[config.mk]
export PLATFORM = asap7
export DESIGN_NAME = permutation_flat
export DESIGN_NICKNAME = d
export VERILOG_FILES = /design/src/rtl/permutation_if.sv /design/src/rtl/permutation.sv /design/src/flat_wrapper.sv
export SDC_FILE = /design/constraint.sdc
export NUM_CORES = 2
export LEC_CHECK = 0
export BUFFER_PORTS_ARGS = -buffer_cell BUFx4_ASAP7_75t_R
export CAP_MARGIN = 5
export CELL_PAD_IN_SITES_DETAIL_PLACEMENT = 1
export CELL_PAD_IN_SITES_GLOBAL_PLACEMENT = 2
export CORE_ASPECT_RATIO = 0.7
export CORE_MARGIN = 1
export CORE_UTILIZATION = 42
export CORNER = WC
export CTS_CLUSTER_DIAMETER = 10
export CTS_CLUSTER_SIZE = 14
export DETAILED_ROUTE_END_ITERATION = 8
export PLACE_DENSITY = 0.95
export SYNTH_ARGS = -nofsm -noshare
export SYNTH_HDL_FRONTEND = slang
export SYNTH_SLANG_ARGS = --single-unit
[constraint.sdc]
# times in ps, capacitances in fF
create_clock -name clk -period 1340 [get_ports clk]
set_input_delay 268 -clock clk [delete_from_list [all_inputs] [get_ports clk]]
set_output_delay 268 -clock clk [all_outputs]
set_load 1 [all_outputs]
[src/rtl/permutation_if.sv]
// Request/response bundle for the iterative ASCON permutation core.
// The requester drives the input state, round count and start strobe;
// the core returns the registered result state.
interface permutation_if;
    logic [319:0] S;
    logic [4:0]   round;
    logic         start;
    logic [319:0] S_out;

    modport master (
        output S,
        output round,
        output start,
        input  S_out
    );

    modport slave (
        input  S,
        input  round,
        input  start,
        output S_out
    );
endinterface

[src/rtl/permutation.sv]
// Iterative ASCON permutation p^N over a 320-bit state (x0..x4, 64-bit words).
// The state and N = min(round, 12) are captured on start. Round i of N uses
// constant index r = 12 - N + i. The core tracks the number of rounds still
// pending, so r is simply 12 - remaining.
// Optional build macro PERM_UNROLL2_EN: two cascaded rounds per clock. An odd
// N finishes with a single round, and N = 0 still takes one cycle.
module permutation (
    input  logic            clk,
    input  logic            rst,
    permutation_if.slave    bus
);

    typedef enum logic {
        ST_IDLE,
        ST_RUN
    } fsm_t;

    fsm_t         fsm_q, fsm_d;
    logic [319:0] state_q, state_d;
    logic [319:0] sout_q, sout_d;
    logic [3:0]   cnt_q, cnt_d;
    logic [3:0]   rc;
    logic [319:0] rnd1;
`ifdef PERM_UNROLL2_EN
    logic [319:0] rnd2;
`endif

    function automatic logic [63:0] ror64(input logic [63:0] x, input int unsigned n);
        logic [127:0] d;
        d = {x, x} >> n;
        return d[63:0];
    endfunction

    // One ASCON round: constant addition, bitsliced S-box, linear diffusion.
    function automatic logic [319:0] round_f(input logic [319:0] s, input logic [3:0] r);
        logic [63:0] x0, x1, x2, x3, x4;
        logic [63:0] t0, t1, t2, t3, t4;
        logic [3:0]  rinv;
        rinv = 4'd15 - r;
        x0 = s[319:256];
        x1 = s[255:192];
        x2 = s[191:128];
        x3 = s[127:64];
        x4 = s[63:0];
        x2 = x2 ^ {56'd0, rinv, r};
        x0 = x0 ^ x4;
        x4 = x4 ^ x3;
        x2 = x2 ^ x1;
        t0 = ~x0 & x1;
        t1 = ~x1 & x2;
        t2 = ~x2 & x3;
        t3 = ~x3 & x4;
        t4 = ~x4 & x0;
        x0 = x0 ^ t1;
        x1 = x1 ^ t2;
        x2 = x2 ^ t3;
        x3 = x3 ^ t4;
        x4 = x4 ^ t0;
        x1 = x1 ^ x0;
        x0 = x0 ^ x4;
        x3 = x3 ^ x2;
        x2 = ~x2;
        x0 = x0 ^ ror64(x0, 19) ^ ror64(x0, 28);
        x1 = x1 ^ ror64(x1, 61) ^ ror64(x1, 39);
        x2 = x2 ^ ror64(x2, 1)  ^ ror64(x2, 6);
        x3 = x3 ^ ror64(x3, 10) ^ ror64(x3, 17);
        x4 = x4 ^ ror64(x4, 7)  ^ ror64(x4, 41);
        return {x0, x1, x2, x3, x4};
    endfunction

    // Constant index for the next round to apply.
    assign rc   = 4'd12 - cnt_q;
    assign rnd1 = round_f(state_q, rc);
`ifdef PERM_UNROLL2_EN
    assign rnd2 = round_f(rnd1, rc + 4'd1);
`endif

    assign bus.S_out = sout_q;

    // Next-state logic: capture on start when idle, then apply rounds until none remain.
    always_comb begin
        fsm_d   = fsm_q;
        state_d = state_q;
        sout_d  = sout_q;
        cnt_d   = cnt_q;
        case (fsm_q)
            ST_IDLE: begin
                if (bus.start) begin
                    state_d = bus.S;
                    cnt_d   = (bus.round > 5'd12) ? 4'd12 : bus.round[3:0];
                    fsm_d   = ST_RUN;
                end
            end
            ST_RUN: begin
                if (cnt_q == 4'd0) begin
                    // Zero rounds requested: publish the captured state unchanged.
                    sout_d = state_q;
                    fsm_d  = ST_IDLE;
`ifdef PERM_UNROLL2_EN
                end else if (cnt_q == 4'd1) begin
                    state_d = rnd1;
                    sout_d  = rnd1;
                    cnt_d   = 4'd0;
                    fsm_d   = ST_IDLE;
                end else begin
                    state_d = rnd2;
                    cnt_d   = cnt_q - 4'd2;
                    if (cnt_q == 4'd2) begin
                        sout_d = rnd2;
                        fsm_d  = ST_IDLE;
                    end
                end
`else
                end else begin
                    state_d = rnd1;
                    cnt_d   = cnt_q - 4'd1;
                    if (cnt_q == 4'd1) begin
                        sout_d = rnd1;
                        fsm_d  = ST_IDLE;
                    end
                end
`endif
            end
            default: fsm_d = ST_IDLE;
        endcase
    end

    // State registers; reset clears everything and aborts a running operation.
    always_ff @(posedge clk) begin
        if (rst) begin
            fsm_q   <= ST_IDLE;
            state_q <= '0;
            sout_q  <= '0;
            cnt_q   <= '0;
        end else begin
            fsm_q   <= fsm_d;
            state_q <= state_d;
            sout_q  <= sout_d;
            cnt_q   <= cnt_d;
        end
    end

endmodule

[src/flat_wrapper.sv]
// flat-port wrapper written by rule: the top's interface ports become plain ports
module permutation_flat 
  (clk, rst, bus_S, bus_round, bus_start, bus_S_out);
  permutation_if bus_i ();
  input  logic clk;
  input  logic rst;
  input wire logic [$bits(bus_i.S)-1:0] bus_S;
  input wire logic [$bits(bus_i.round)-1:0] bus_round;
  input wire logic [$bits(bus_i.start)-1:0] bus_start;
  output wire logic [$bits(bus_i.S_out)-1:0] bus_S_out;
  assign bus_i.S = bus_S;
  assign bus_i.round = bus_round;
  assign bus_i.start = bus_start;
  assign bus_S_out = bus_i.S_out;
  permutation u_core (.clk(clk), .rst(rst), .bus(bus_i));
endmodule
Word level (Yosys, flattened, before mapping)

Index checks and enable logic that the tools add are counted.
Widths: inputs -> output; s select.

Add/subtract/negate cells: 3
$mul: 0
Div/mod/pow operators: 0
$lt $le $gt $ge: 1
Equality and inequality tests: 3
Shifts and indexed selects: 0
Mux-type cells: 13
Bitwise operators: 34
Reduce and logical (&&, ||, !) cells: 4

Operators by type and width:

| operator            | number |
|---|---|
| $xor 64x64->64      | 21 |
| $mux 320            | 4 |
| $pmux 320 s2        | 1 |
| $not 64->64         | 6 |
| $and 64x64->64      | 5 |
| $xor 64x8->64       | 1 |
| $mux 4              | 3 |
| $pmux 4 s2          | 1 |
| $sub 4x4->4 const A | 2 |
| $gt 5x4->1 const B  | 1 |
| $eq 4x1->1 const B  | 1 |
| $logic_not 4->1     | 1 |
| $ne 2x2->1 const B  | 2 |
| $reduce_and 2->1    | 2 |
| $sub 4x1->4 const B | 1 |
| $mux 1              | 3 |
| $pmux 1 s2          | 1 |
| $reduce_bool 2->1   | 1 |
| $not 1->1           | 1 |

Register bits after elaboration: 645
Latch bits: 0
Memory bits (writable): 0
ROM bits: 0
Bits of input ports: 328
Output and inout bits: 320
Logic and storage cells: 62
Memories kept: 0

Logic depth before layout (Yosys ltp)

Depth in word-level cells: 12
Gate-level depth with buffers: 11
Gate-level depth less buffers: 7

Least setup slack after synthesis

No wires, ideal clock.

Path kind: input to register
From: in bus_start
To: reg u_core.state_q[246]
Setup time: 27.6 ps
Data arrival time: 581.9 ps
Required time: 1312.4 ps
Setup slack: 730.5 ps
Cell stages on the path: 9
Path buffers: 3
Cells stage by stage: INVx1 NAND2x1 OA21x2 AND2x2 BUFx3 BUFx2 OA21x2 AO32x1 BUFx2

Longest elaborated chain between the ends: 2

Ends and longest elaborated chain:

| item                       | RTL line           | text |
|---|---|---|
| start, declared            | flat_wrapper.sv:9  | `input wire logic [$bits(bus_i.start)-1:0] bus_start;` |
| $ne 2x2->1 (no line)       | --                 |  |
| $reduce_and 2->1 (no line) | --                 |  |
| end signal, assigned       | permutation.sv:137 | `state_q <= state_d;` |
| end, declared              | permutation.sv:19  | `logic [319:0] state_q, state_d;` |

No other way between the ends.
A chain may end at the register's enable or synchronous reset.

Final worst setup path

From: reg u_core.fsm_q
To: reg u_core.sout_q[139], in the netlist u_core.bus.S_out[139]

Longest elaborated chain between the ends: 1

Ends and longest elaborated chain:

| item                       | RTL line           | text |
|---|---|---|
| start, declared            | permutation.sv:18  | `fsm_t fsm_q, fsm_d;` |
| start signal, assigned     | permutation.sv:136 | `fsm_q <= fsm_d;` |
| $reduce_and 2->1 (no line) | --                 |  |
| end signal, assigned       | permutation.sv:138 | `sout_q <= sout_d;` |
| end, declared              | permutation.sv:20  | `logic [319:0] sout_q, sout_d;` |

No other way between the ends.

==> results.cfg <==
[drt]
viasPerCell = 9.42
vias = 63800
ant_nets = 0
firstDrtPassIters = 5
wl_mm = 31.4
drc = 0
drt_first_iter_violations = 1804
wl_per_cell_um = 4.63

[power_and_ir_drop]
power_density_mw_per_mm2 = 5850
p_leak_nw = 10500
ir_drop_v = 0.00285

[critical_path]
r2r_slack_ps = 398
criticalPathCategory = flip-flop to flip-flop
rr_endpoint = u_core.bus.S_out[139]
r2r_start = u_core.fsm_q
cp_data_arrival_time_ps = 1050
cp.required_ps = 1448
cp_max_fo = 48
cp-end-kind = flip-flop
r2r_cells = 6
start_kind = flip-flop

[yosys]
synth_top_area_cell = DFFHQNx1
synth-compound-area-share_pct = 28.4
synth_top_area_share_pct = 24.0
yosys_warnings = 1
avgSynthCellArea_um2 = 0.123
synth_comb_area_leader = compound AO/OA/AOI/OAI gates
syn_nets = 6691
yosysUniqueCellTypes = 42
synth_area_leaders = DFFHQNx1 24%, XNOR2x2 17%, BUFx2 6.7%
ys_seq_area_share_pct = 24.0
syn_area_um2 = 783
synthAdderAreaFrac_pct = 0
synthFlopType = DFFHQNx1
synth_cells = 6363
synth-seq-cells = 645
synthArstFlopShare_pct = 0
synth_xor_area_share_pct = 21.6
yosys.area_share.simple_pct = 14.5

[floorplanning]
ioPinCount = 648
fp.dieH_um = 38.1
die_area_mm2 = 0.00204
rows = 133
die_w_um = 53.6
start_util_pct = 42.3
core_mm2 = 0.00185

[worst_hold_path]
hold_path_class = flip-flop to flip-flop
min_from = u_core.bus.S_out[319]
holdPathStages = 1
min_to = u_core.bus.S_out[319]

[timing]
worst_pin_slew_ps = 332
rsz0062_at_grt = no
setup_viol = 0
maxSlewHeadroom_pct = -3.60
skew_ps = 19.3
slew_violations = 35
post-route-period-util_pct = 70.3
worst_slack_ps = 398
hold_viol_final = 0
finalSetupTns_ps = 0
timing.final.crit_period_ps = 942
fmax_mhz = 1060

[clock_network]
clock_latency_ps = 142
postCtsSetupRepairBufs = 0
h-tree-depth = 2
clk_path_buf_depth = 3
clk_pin_slew_worst_paths_ps = 22
cts_root_buf = BUFx16f
cts_tree = done
cts_hold_buffers = 0
cts_resized = 0
clock_sinks = 645
cts_made_buffers = 55

[layout]
fin_area_um2 = 836
seq_area_um2 = 188
utilization_pct = 45.1
multi_input_area_um2 = 504
diodes = 0
fillCellCount = 11600
nets = 6683
layout-drive-gt1-share_pct = 48.2
syn_to_final_growth_pct = 6.81

[global_routing]
grt_use_total_pct = 17.5
m2_usage_pct = 36.8
gr-max-usage-layer = M2
use_m3_pct = 31.1
grt_start_max_net_pins = 90
grt_pass1_vias = 54100
grt_use_m4_pct = 12.7
grt_pass1_wl_mm = 41.0
gr-total-overflow = 0

[place]
place_congestion = 0.756
numPortBuffers = 647
dp_worst_setup_slack_ps = 373
dpl.hpwl_mm = 25.2
place_area_um2 = 809

[run_status]
status = finished, violations left
violations = max-slew violations

[flow_run]
drv_cap = 0
area by class of cell:
type                    count  area share [%]
well taps                 401            1.40
repair buffers            711            8.69
inverters                 749            3.93
multi-input cells        4193            60.3
flip-flops and latches    645            22.5
clock buffers              72            3.03
clock inverters             9           0.176
placed cells by master, fill, tap and decap left out, types with 98 or more instances in the layout:
| master | Yosys | final |
|---|---|---|
| AND2x2 | 352 | 352 |
| AO21x1 | 394 | 394 |
| AO32x1 | 211 | 211 |
| AOI21x1 | 98 | 98 |
| BUFx4 | 2 | 646 |
| DFFHQNx1 | 645 | 644 |
| INVx1 | 749 | 747 |
| NAND2x1 | 244 | 244 |
| NOR2x1 | 237 | 237 |
| OA211x2 | 405 | 405 |
| OA21x2 | 321 | 321 |
| OAI21x1 | 176 | 176 |
| OR3x1 | 203 | 203 |
| XNOR2x2 | 831 | 831 |
| XOR2x2 | 176 | 176 |
cell usage after synthesis, types with 67 or more instances:
| library cell | count |
|---|---|
| OR3x1 | 203 |
| DFFHQNx1 | 645 |
| OA211x2 | 405 |
| XNOR2x2 | 831 |
| AO32x1 | 211 |
| AND3x1 | 67 |
| XOR2x2 | 176 |
| AOI21x1 | 98 |
| NOR2x1 | 237 |
| NAND2x1 | 244 |
| AO21x1 | 394 |
| AO221x1 | 95 |
| AND2x2 | 352 |
| BUFx2 | 718 |
| OAI21x1 | 176 |
| INVx1 | 749 |
| OA21x2 | 321 |
stage by stage:
stage | hold slack, ps | std cells | power [mW]
global placement | 98.8 | 6699 | 4.24
CTS | 99.5 | 6780 | 4.79
finish | 99.6 | 6780 | 4.89
detailed placement | 97.6 | 6699 | 4.26
floorplan | 82.3 | 6363 | 3.56
global route | 101 | 6780 | 4.94
report_power, final:
| group | switching, mW | internal [mW] | total, mW |
|---|---|---|---|
| Clock | 0.191 | 0.336 | 0.528 |
| Combinational | 1.72 | 1.80 | 3.53 |
| Sequential | 0.189 | 0.637 | 0.827 |
| Total | 2.10 | 2.78 | 4.89 |
critical path, stage by stage (launching register included):
cell      delay, ps
DFFHQNx3        181
INVx4            98
AND4x1          129
AND2x2          134
BUFx2           155
OA211x2          73
AO21x1           27
per-layer routing:
metal	routed length, µm	share of wire (%)	vias to the layer above
M7	16	0.051	-
M6	287	0.91	4
M5	1690	5.4	78
M4	6240	20	1052
M3	13100	42	6514
M2	10100	32	35200
M1	-	-	21000
sequential cells by signal, summed over array words and instances, names as in the netlist:
| signal | flops |
|---|---|
| u_core.bus.S_out | 320 |
| u_core.cnt_q | 4 |
| u_core.fsm_q | 1 |
| u_core.state_q | 320 |
how the worst max path moves through the flow:
stage	startpoint	to	slack, ps	cells past startpoint
3_3_place_gp	bus_start	u_core.state_q[211]	393	8
3_5_place_dp	bus_start	u_core.state_q[250]	373	8
5_1_grt	u_core.fsm_q	u_core.bus.S_out[139]	416	6
6_report	u_core.fsm_q	u_core.bus.S_out[139]	398	6
2_1_floorplan	bus_start	u_core.state_q[246]	730	9
4_1_cts	u_core.fsm_q	u_core.bus.S_out[139]	494	6
kinds of logic after synthesis:
logic type / count (synthesis)
AOI/OAI and AO/OA: 1902
xor gates and xnor gates: 1049
buffers and inverters: 1525
DFF: 645
and+or+nand+nor: 1242
(Power assumes the default switching activity.)
